<file path="src/rtl/spi_req_arbiter.sv">
// spi_req_arbiter
// Round-robin arbiter sharing one single-byte SPI master among NUM_REQ
// requesters. Each grant drives one active-low chip-select, launches the
// master with the latched byte, waits for completion, returns the received
// byte and acks the requester. A CS_GAP-cycle deselect gap follows every
// transaction.
//
// Optional build macro: SPI_ARB_TIMEOUT_EN
//   Adds a WAIT watchdog. After TIMEOUT cycles in WAIT without m_done, the
//   transaction is closed with rx_data = 8'hFF and err_timeout pulses with
//   req_ack. Without the macro, WAIT lasts until m_done and err_timeout is 0.

module spi_req_arbiter #(
   parameter int NUM_REQ = 4,
   parameter int CS_GAP  = 2,
   parameter int TIMEOUT = 64
) (
   input  logic                       clk,
   input  logic                       rst,
   input  logic [NUM_REQ-1:0]         req,
   input  logic [NUM_REQ*8-1:0]       req_data,
   output logic [NUM_REQ-1:0]         req_ack,
   output logic [7:0]                 rx_data,
   output logic                       busy,
   output logic [$clog2(NUM_REQ)-1:0] grant_id,
   output logic                       m_start,
   output logic [7:0]                 m_tx_data,
   output logic [NUM_REQ-1:0]         m_cs_n,
   input  logic                       m_done,
   input  logic [7:0]                 m_rx_data,
   output logic                       err_timeout
);

   // state   | meaning
   // --------+------------------------------------------------------------
   // IDLE    | no transaction; arbitrate among pending requests
   // START   | one-cycle m_start pulse, granted chip-select low
   // WAIT    | chip-select held low until the master reports completion
   // RELEASE | all chip-selects high for CS_GAP cycles; ack on first cycle

   localparam int IDW = $clog2(NUM_REQ);

   typedef enum logic [1:0] {
      ST_IDLE    = 2'd0,
      ST_START   = 2'd1,
      ST_WAIT    = 2'd2,
      ST_RELEASE = 2'd3
   } state_t;

   localparam logic [3:0] GAP_LOAD = 4'(CS_GAP - 1);

   generate
      if (NUM_REQ < 2 || NUM_REQ > 8 || CS_GAP < 1 || CS_GAP > 15 || TIMEOUT < 1) begin : g_bad_param
         $error("spi_req_arbiter: parameter out of range");
      end
   endgenerate

   state_t           state_q;
   state_t           state_d;
   logic [IDW-1:0]   rr_ptr;
   logic [IDW-1:0]   pick_id;
   logic [IDW-1:0]   cand;
   logic             any_req;
   logic [3:0]       gap_cnt;
   logic             gap_first;
   logic             gap_last;
   logic             to_hit;

   assign gap_first = (gap_cnt == GAP_LOAD);
   assign gap_last  = (gap_cnt == 4'd0);

`ifdef SPI_ARB_TIMEOUT_EN
   localparam int            TW      = (TIMEOUT > 1) ? $clog2(TIMEOUT) : 1;
   localparam logic [TW-1:0] TO_LOAD = TW'(TIMEOUT - 1);

   logic [TW-1:0] to_cnt;
   logic          to_flag;

   // Watchdog fires on the terminal-count WAIT cycle unless m_done wins.
   assign to_hit      = (state_q == ST_WAIT) && !m_done && (to_cnt == '0);
   assign err_timeout = (state_q == ST_RELEASE) && gap_first && to_flag;

   // WAIT watchdog: down-counter loaded in START, terminal count at zero.
   always_ff @(posedge clk) begin
      if (rst) begin
         to_cnt  <= '0;
         to_flag <= 1'b0;
      end else if (state_q == ST_START) begin
         to_cnt  <= TO_LOAD;
         to_flag <= 1'b0;
      end else if (state_q == ST_WAIT) begin
         if (to_hit) begin
            to_flag <= 1'b1;
         end else if (to_cnt != '0) begin
            to_cnt <= to_cnt - TW'(1);
         end
      end
   end
`else
   assign to_hit      = 1'b0;
   assign err_timeout = 1'b0;
`endif

   // Round-robin pick: first set request scanning upward from rr_ptr.
   always_comb begin
      any_req = 1'b0;
      pick_id = rr_ptr;
      cand    = '0;
      for (int i = 0; i < NUM_REQ; i++) begin
         cand = IDW'((int'(rr_ptr) + i) % NUM_REQ);
         if (!any_req && req[cand]) begin
            any_req = 1'b1;
            pick_id = cand;
         end
      end
   end

   // State register.
   always_ff @(posedge clk) begin
      if (rst) begin
         state_q <= ST_IDLE;
      end else begin
         state_q <= state_d;
      end
   end

   // Next-state and decoded outputs.
   always_comb begin
      state_d = state_q;
      m_start = 1'b0;
      m_cs_n  = '1;
      req_ack = '0;
      busy    = 1'b1;
      case (state_q)
         ST_IDLE: begin
            busy = 1'b0;
            if (any_req) begin
               state_d = ST_START;
            end
         end
         ST_START: begin
            m_start          = 1'b1;
            m_cs_n[grant_id] = 1'b0;
            state_d          = ST_WAIT;
         end
         ST_WAIT: begin
            m_cs_n[grant_id] = 1'b0;
            if (m_done || to_hit) begin
               state_d = ST_RELEASE;
            end
         end
         ST_RELEASE: begin
            if (gap_first) begin
               req_ack[grant_id] = 1'b1;
            end
            if (gap_last) begin
               state_d = ST_IDLE;
            end
         end
         default: begin
            state_d = ST_IDLE;
         end
      endcase
   end

   // Grant/data capture, deselect-gap down-counter and round-robin pointer.
   always_ff @(posedge clk) begin
      if (rst) begin
         rr_ptr    <= '0;
         grant_id  <= '0;
         m_tx_data <= 8'h00;
         rx_data   <= 8'h00;
         gap_cnt   <= 4'd0;
      end else begin
         case (state_q)
            ST_IDLE: begin
               if (any_req) begin
                  grant_id  <= pick_id;
                  m_tx_data <= req_data[{pick_id, 3'b000} +: 8];
               end
            end
            ST_WAIT: begin
               if (m_done) begin
                  rx_data <= m_rx_data;
                  gap_cnt <= GAP_LOAD;
               end else if (to_hit) begin
                  rx_data <= 8'hFF;
                  gap_cnt <= GAP_LOAD;
               end
            end
            ST_RELEASE: begin
               if (gap_last) begin
                  rr_ptr <= (grant_id == IDW'(NUM_REQ - 1)) ? '0 : grant_id + IDW'(1);
               end else begin
                  gap_cnt <= gap_cnt - 4'd1;
               end
            end
            default: begin
            end
         endcase
      end
   end

endmodule

</file>
<file path="config.mk">
export PLATFORM = ihp-sg13g2
export DESIGN_NAME = spi_req_arbiter
export DESIGN_NICKNAME = d
export VERILOG_FILES = /design/src/rtl/spi_req_arbiter.sv
export SDC_FILE = /design/constraint.sdc
export NUM_CORES = 1
export LEC_CHECK = 0
export ABC_CLOCK_PERIOD_IN_PS = 3700
export CAP_MARGIN = 0
export CORE_MARGIN = 22
export CORE_UTILIZATION = 40
export CTS_CLUSTER_SIZE = 7
export DETAILED_ROUTE_END_ITERATION = 16
export DONT_BUFFER_PORTS = 1
export SYNTH_ARGS = -nofsm -noshare
export SYNTH_HDL_FRONTEND = slang
export SYNTH_SLANG_ARGS = --single-unit
</file>
<file path="constraint.sdc">
create_clock -name clk -period 3.7 [get_ports clk]
set_clock_uncertainty 0.1 [all_clocks]
set_input_delay 0.37 -clock clk [delete_from_list [all_inputs] [get_ports clk]]
set_output_delay 0.37 -clock clk [all_outputs]
set_load 0.05 [all_outputs]
</file>
==> reports/results.tsv, run 1 <==
stage	metric	value	unit
floorplan	core area	0.00776	mm^2
global_route	grt ovf	0	
placement	Setup WS pre-CTS	1990	ps
status	status	completed	
sta	Worst-Margin Slew	700	ps
worst_hold_path	Worst Hold Launch	rst	
logic_synthesis	simple-gate area share of the yosys netlist	35.0	%
logic_synthesis	Yosys cell types	30	
sta	RSZ-0062 raised after global routing	false	
worst_setup_path	Worst Path Arrival	1240	ps
clocking	clock sink total	26	
global_route	vias in the first global route	1569	
worst_setup_path	crit path kind	flip-flop to primary output	
floorplan	die footprint	0.0179	mm^2
sta	final hold vios	0	
placement	Area after DPL	0.00329	mm^2
worst_setup_path	CP startpoint kind	flip-flop	
detailed_routing	post-route ant nets	0	
worst_setup_path	R2R cell count	5	
floorplan	Core Rows	23	
worst_setup_path	R2R Setup Slk	2150	ps
floorplan	io pins	76	
clocking	cts repair resizes	0	
logic_synthesis	Synth Instances	230	
worst_setup_path	worst reg2reg path startpoint	rr_ptr[0]	
clocking	clk buf depth	2	
floorplan	Starting Density	41.6	%
layout	P&R area growth vs syn	4.44	%
worst_setup_path	CP Capture Type	primary output	
sta	Final setup viols	0	
logic_synthesis	leading area contributor after synthesis	dfrbpq_1	
sta	Setup TNS	0	ps
clocking	Post-CTS Setup Bufs	0	
placement	detailed placer's ending HPWL	5970	um
layout	# nets final	302	
sta	Final Critical Period	1710	ps
power_and_ir_drop	worst vdd ir	1.77	mV
logic_synthesis	synthesized area per cell	14.0	um^2
placement	Port Buffer Count	0	
placement	routability congestion estimate from global placement	0.495	
logic_synthesis	Yosys reg bits	26	
global_route	Metal3 Use GR	8.10	%
clocking	worst-skew pair later-pin latency	190	ps
detailed_routing	via count	1548	
worst_hold_path	worst hold path type	input pin to flip-flop	
global_route	largest net degree at the start of global routing	21	
detailed_routing	vias per cell	6.07	
sta	pins over their fanout limit	0	
sta	fmax	585	MHz
sta	Worst Slack Setup Final	1990	ps
logic_synthesis	Synth warnings	1	
layout	diode count	0	
worst_hold_path	Min-Delay Path Depth	1	
sta	Rel. slew slack	72.1	%
logic_synthesis	XOR/XNOR Fraction of Synth Area	0.450	%
worst_setup_path	R2R Path End	m_tx_data[6]	
worst_setup_path	Max FO, Critical Path	8	
logic_synthesis	Synth top area share	39.5	%
logic_synthesis	largest family of logic cells by synthesized area	simple AND/OR/NAND/NOR gates	
clocking	H-tree depth	2	
logic_synthesis	post-synthesis compound-gate area fraction	16.7	%
logic_synthesis	Top FF cell, synth	dfrbpq_1	
worst_setup_path	WP data required	3230	ps
floorplan	Die Y	134	um
power_and_ir_drop	Final Power	663	uW
clocking	Clock transition at path regs	50	ps
run	maxcap violations	0	
logic_synthesis	sequential element share of the synthesized area	39.5	%
global_route	Metal4 Use GR	0	%
sta	Slew Limit Fails	0	
detailed_routing	first drt pass iteration count	4	
power_and_ir_drop	P_leak	279	nW
layout	post-route design area	0.00337	mm^2
floorplan	Die Span X	134	um
sta	Tcrit/Tclk final	46.2	%
logic_synthesis	main area contributors after synthesis	dfrbpq_1, nand2_1, o21ai_1, nor3_2, a21oi_1	
clocking	clk root buf	buf_4	
logic_synthesis	post-synthesis mux area share	0	%
global_route	Metal2 usage	15.2	%
detailed_routing	final WL	7360	um
detailed_routing	number of remaining DRC errors	0	
layout	layout cell share with drive strength beyond 1	7.06	%
clocking	TritonCTS Buffers	5	
global_route	Total GRT Usage	5.60	%
detailed_routing	WL/cell	28.8	um
detailed_routing	Iter 0 DRT Violations	133	
global_route	initial antenna violation count	0	
clocking	hold-fix buffers at CTS	0	
logic_synthesis	mapped cell area	0.00323	mm^2
power_and_ir_drop	pwr dens	197	mW/mm^2
clocking	CTS tree	done	
floorplan	tap cells	0	
worst_hold_path	worst hold endpoint	gap_cnt[1]	
global_route	first-pass GRT wire length	10700	um
global_route	grt peak-use layer	Metal2	
## power breakdown
| part | internal (mW) | total, mW | switching, mW |
|---|---|---|---|
| Sequential | 0.410 | 0.453 | 0.0436 |
| Clock | 0.0516 | 0.111 | 0.0595 |
| Combinational | 0.0318 | 0.0983 | 0.0665 |
## critical path, cell delays in order (launching register included)
cell      delay [ps]
dfrbpq_1         200
buf_1            160
and3_2           200
nand2_1          100
nor2_1           390
## sequential cells by signal, summed over array words and instances, names as in the netlist
| name | flops |
|---|---|
| gap_cnt | 4 |
| rr_ptr | 2 |
| state_q | 2 |
| grant_id | 2 |
| m_tx_data | 8 |
| rx_data | 8 |
## cell usage in the layout, fill, tap and decap left out, types with 2 or more instances in the layout
| cell type | instances |
|---|---|
| and2_1 | 4 |
| and4_1 | 2 |
| a21oi_2 | 2 |
| nor3_1 | 5 |
| nand3b_1 | 2 |
| o21ai_1 | 23 |
| or3_1 | 9 |
| a221oi_1 | 9 |
| nand4_1 | 3 |
| nand2b_1 | 11 |
| nand3_1 | 10 |
| nor2_1 | 16 |
| a21oi_1 | 16 |
| dfrbpq_1 | 26 |
| nor4_1 | 2 |
| tiehi | 26 |
| buf_1 | 8 |
| nor2b_1 | 6 |
| inv_1 | 16 |
| buf_4 | 5 |
| nand2_1 | 37 |
| nor3_2 | 9 |
| a21o_1 | 2 |
## final cells by class
class | instances | area, um^2
clock buffer | 5 | 72.6
fill | 505 | 4390
inverter | 14 | 76.2
timing repair buffer | 8 | 58.1
sequential | 26 | 1270
tie | 27 | 196
multi-input combinational | 173 | 1680
clock inverter | 2 | 10.9
## metal layers
metal | share of wire [%] | up-vias | routed length (um)
Metal1 | - | 833 | -
Metal2 | 60 | 698 | 4430
Metal3 | 39 | 17 | 2860
Metal4 | 0.88 | 0 | 65
Metal5 | 0 | - | 0
## synthesized netlist by cell type (3+ instances only)
cell      instances
nand2_1          37
dfrbpq_1         26
o21ai_1          23
a21oi_1          16
nor2_1           16
inv_1            14
nand2b_1         11
nand3_1          10
a221oi_1          9
buf_1             9
nor3_2            9
or3_1             9
nor2b_1           6
nor3_1            5
and2_1            4
buf_4             3
buf_8             3
nand4_1           3
## how the worst max path moves through the flow
stage                     startpoint      endpoint  slack, ps  cells after the start
after global routing      state_q[1]    req_ack[0]       1920                      4
after detailed placement      req[0]  m_tx_data[6]       1990                      5
final                     state_q[1]    req_ack[1]       1990                      4
after floorplan               req[0]  m_tx_data[0]       2360                      7
after global placement        req[0]  m_tx_data[7]       2050                      5
after CTS                 state_q[1]    req_ack[1]       1980                      4
## kinds of logic after synthesis
| kind of cell | count (synthesis) |
|---|---|
| simple gates | 120 |
| compound gates | 52 |
| buf+inv | 29 |
| flops | 26 |
| other cells | 2 |
| xor+xnor | 1 |
## per-stage QoR
step	utilization (%)	hold slack, ps	cells
2_1_floorplan	-	178	255
3_3_place_gp	42.3	200	248
3_5_place_dp	42.3	201	248
4_1_cts	43.4	124	255
5_1_grt	43.4	112	255
6_report	43.4	123	255
No activity file was read; power rests on OpenSTA's default activity.
==> run 2, diff against run 1 <==
ABC_CLOCK_PERIOD_IN_PS = 1600   (was 3700)
clock period = 1.6 ns   (was 3.7 ns; I/O delays follow)
==> run 2 against run 1 <==
Net effect:
- wire length grew 2.0%
- critical path depth grew 1
- final area grew 6.9%
- sequential cell count is the same
- combinational power grew to 2.6 times the previous value
- global-route usage grew 0.18 points
==> reports/results.tsv, run 2 (synthesized netlist as in run 1, its figures left out) <==
stage	metric	value	unit	change
detailed_routing	Iter 0 DRT Violations	109		-18%
clocking	clk root buf	buf_4		
global_route	grt ovf	0		unchanged
sta	Final setup viols	0		unchanged
floorplan	Die Span X	134	um	unchanged
sta	pins over their fanout limit	0		unchanged
floorplan	Core Rows	23		unchanged
power_and_ir_drop	pwr dens	433	mW/mm^2	+120%
layout	final std cells w/o fill	275		+7.8%
worst_setup_path	CP startpoint kind	flip-flop		
layout	# nets final	322		+6.6%
layout	layout cell share with drive strength beyond 1	6.91	%	-0.15 points
global_route	vias in the first global route	1639		+4.5%
global_route	Metal2 usage	15.8	%	+0.56 points
placement	detailed placer's ending HPWL	5940	um	-0.43%
sta	Tcrit/Tclk final	88.7	%	
clocking	H-tree depth	2		unchanged
worst_setup_path	largest stage delay on the critical path	230	ps	-160 ps
sta	Worst-Margin Slew	371	ps	-329 ps
layout	most frequent cells in the layout	nand2_1, dfrbpq_1, tiehi		
worst_setup_path	R2R Setup Slk	200	ps	-1950 ps
clocking	clock sink total	26		unchanged
detailed_routing	number of remaining DRC errors	0		unchanged
worst_setup_path	WP data required	1340	ps	-1890 ps
worst_setup_path	slowest cell on the critical path	buf_1		
worst_setup_path	Top cell by count, worst path	buf_1		
worst_setup_path	cell chain of the critical path	buf_1, and3_2, nand2_1, nor2b_1, buf_1		
floorplan	Die Y	134	um	unchanged
worst_hold_path	worst hold path type	input pin to flip-flop		
floorplan	Starting Density	41.6	%	unchanged
worst_setup_path	Worst Path Arrival	1160	ps	-80 ps
sta	final hold vios	0		unchanged
detailed_routing	first drt pass iteration count	4		unchanged
global_route	Metal3 Use GR	8.30	%	+0.20 points
sta	RSZ-0062 raised after global routing	false		
detailed_routing	WL/cell	27.3	um	-5.4%
layout	P&R area growth vs syn	11.7	%	
worst_setup_path	Max FO, Critical Path	8		unchanged
floorplan	core area	0.00776	mm^2	unchanged
power_and_ir_drop	worst vdd ir	2.27	mV	+28%
floorplan	tap cells	0		unchanged
layout	most common cell after layout, fill and taps aside	nand2_1		
clocking	CTS tree	done		
sta	fmax	705	MHz	
placement	routability congestion estimate from global placement	0.503		+1.6%
global_route	largest net degree at the start of global routing	19		-9.5%
placement	Placed Cells incl. Taps	256		+3.2%
clocking	worst-skew pair later-pin latency	200	ps	about the same
power_and_ir_drop	P_leak	266	nW	-4.6%
run	maxcap violations	0		unchanged
status	status	completed		
detailed_routing	vias per cell	5.88		-3.1%
worst_hold_path	Min-Delay Path Depth	3		+2
clocking	clk buf depth	2		unchanged
power_and_ir_drop	Final Power	1.56	mW	+140%
placement	Port Buffer Count	0		unchanged
detailed_routing	via count	1617		+4.5%
clocking	Clock transition at path regs	50	ps	about the same
detailed_routing	Metal2 Wirelength	4390	um	-0.93%
layout	diode count	0		unchanged
layout	top flop regs	m_tx_data x8, rx_data x8, gap_cnt x4		
worst_setup_path	CP Capture Type	primary output		
sta	Setup TNS	0	ps	unchanged
floorplan	io pins	76		unchanged
sta	Slew Limit Fails	0		unchanged
detailed_routing	final WL	7510	um	+2.0%
detailed_routing	Metal4 WL	154	um	+140%
global_route	initial antenna violation count	0		unchanged
detailed_routing	Metal3 wire length	2950	um	+2.9%
worst_setup_path	R2R cell count	6		+1
sta	Rel. slew slack	85.2	%	+13 points
worst_setup_path	crit path kind	flip-flop to primary output		
detailed_routing	post-route ant nets	0		unchanged
global_route	grt peak-use layer	Metal2		
global_route	Total GRT Usage	5.77	%	+0.18 points
clocking	TritonCTS Buffers	5		unchanged
global_route	first-pass GRT wire length	11100	um	+4.0%
floorplan	die footprint	0.0179	mm^2	unchanged
global_route	Metal4 Use GR	0	%	unchanged
sta	Final Critical Period	1420	ps	
## run 2: timing repair
item,4_1_cts,5_1_grt
hold endpoints to repair,18,0
hold buffers,9,0
setup buffers,0,1
resized for setup,0,0
endpoints found under the setup margin,0,8
## run 2: power by group
| part | switching [mW] | internal (mW) | total [mW] |
|---|---|---|---|
| Sequential | 0.0915 | 0.947 | 1.04 |
| Combinational | 0.166 | 0.0903 | 0.257 |
| Clock | 0.146 | 0.120 | 0.266 |
## run 2: per-stage QoR
step / setup slack, ps / hold slack [ps] / util, % / area (um^2)
2_1_floorplan: 427 / 166 / - / 3410
3_3_place_gp: 48.9 / 128 / 43.1 / 3340
3_5_place_dp: 85.4 / 128 / 43.1 / 3340
4_1_cts: 66.5 / 85.2 / 46.0 / 3570
5_1_grt: 90.2 / 83.0 / 46.4 / 3600
6_report: 181 / 94.2 / 46.4 / 3600
## run 2: layout make-up
| cell class | count | area, um^2 |
|---|---|---|
| timing repair buffer | 28 | 292 |
| inverter | 14 | 76.2 |
| clock buffer | 5 | 72.6 |
| fill | 502 | 4160 |
| multi-input combinational | 173 | 1680 |
| tie | 27 | 196 |
| sequential | 26 | 1270 |
| clock inverter | 2 | 10.9 |
## run 2: critical path, delay by kind of cell, from the launching register on
family	cells	cell delay, ps
flip-flops	1	200
buffers and inverters	2	390
AND/OR/NAND/NOR	3	360
## run 2: routing by layer
layer   up-vias  share of wire, %
Metal1      874                 -
Metal2      711                58
Metal3       30                39
Metal4        2               2.1
Metal5        -              0.27
## run 2: path summary, 6_finish.rpt
kind | from | end
hold reg to reg | gap_cnt[3] | gap_cnt[3]
hold / removal | req_data[26] | m_tx_data[2]
setup reg to reg | rr_ptr[1] | m_tx_data[7]
setup / recovery | state_q[0] | req_ack[0]
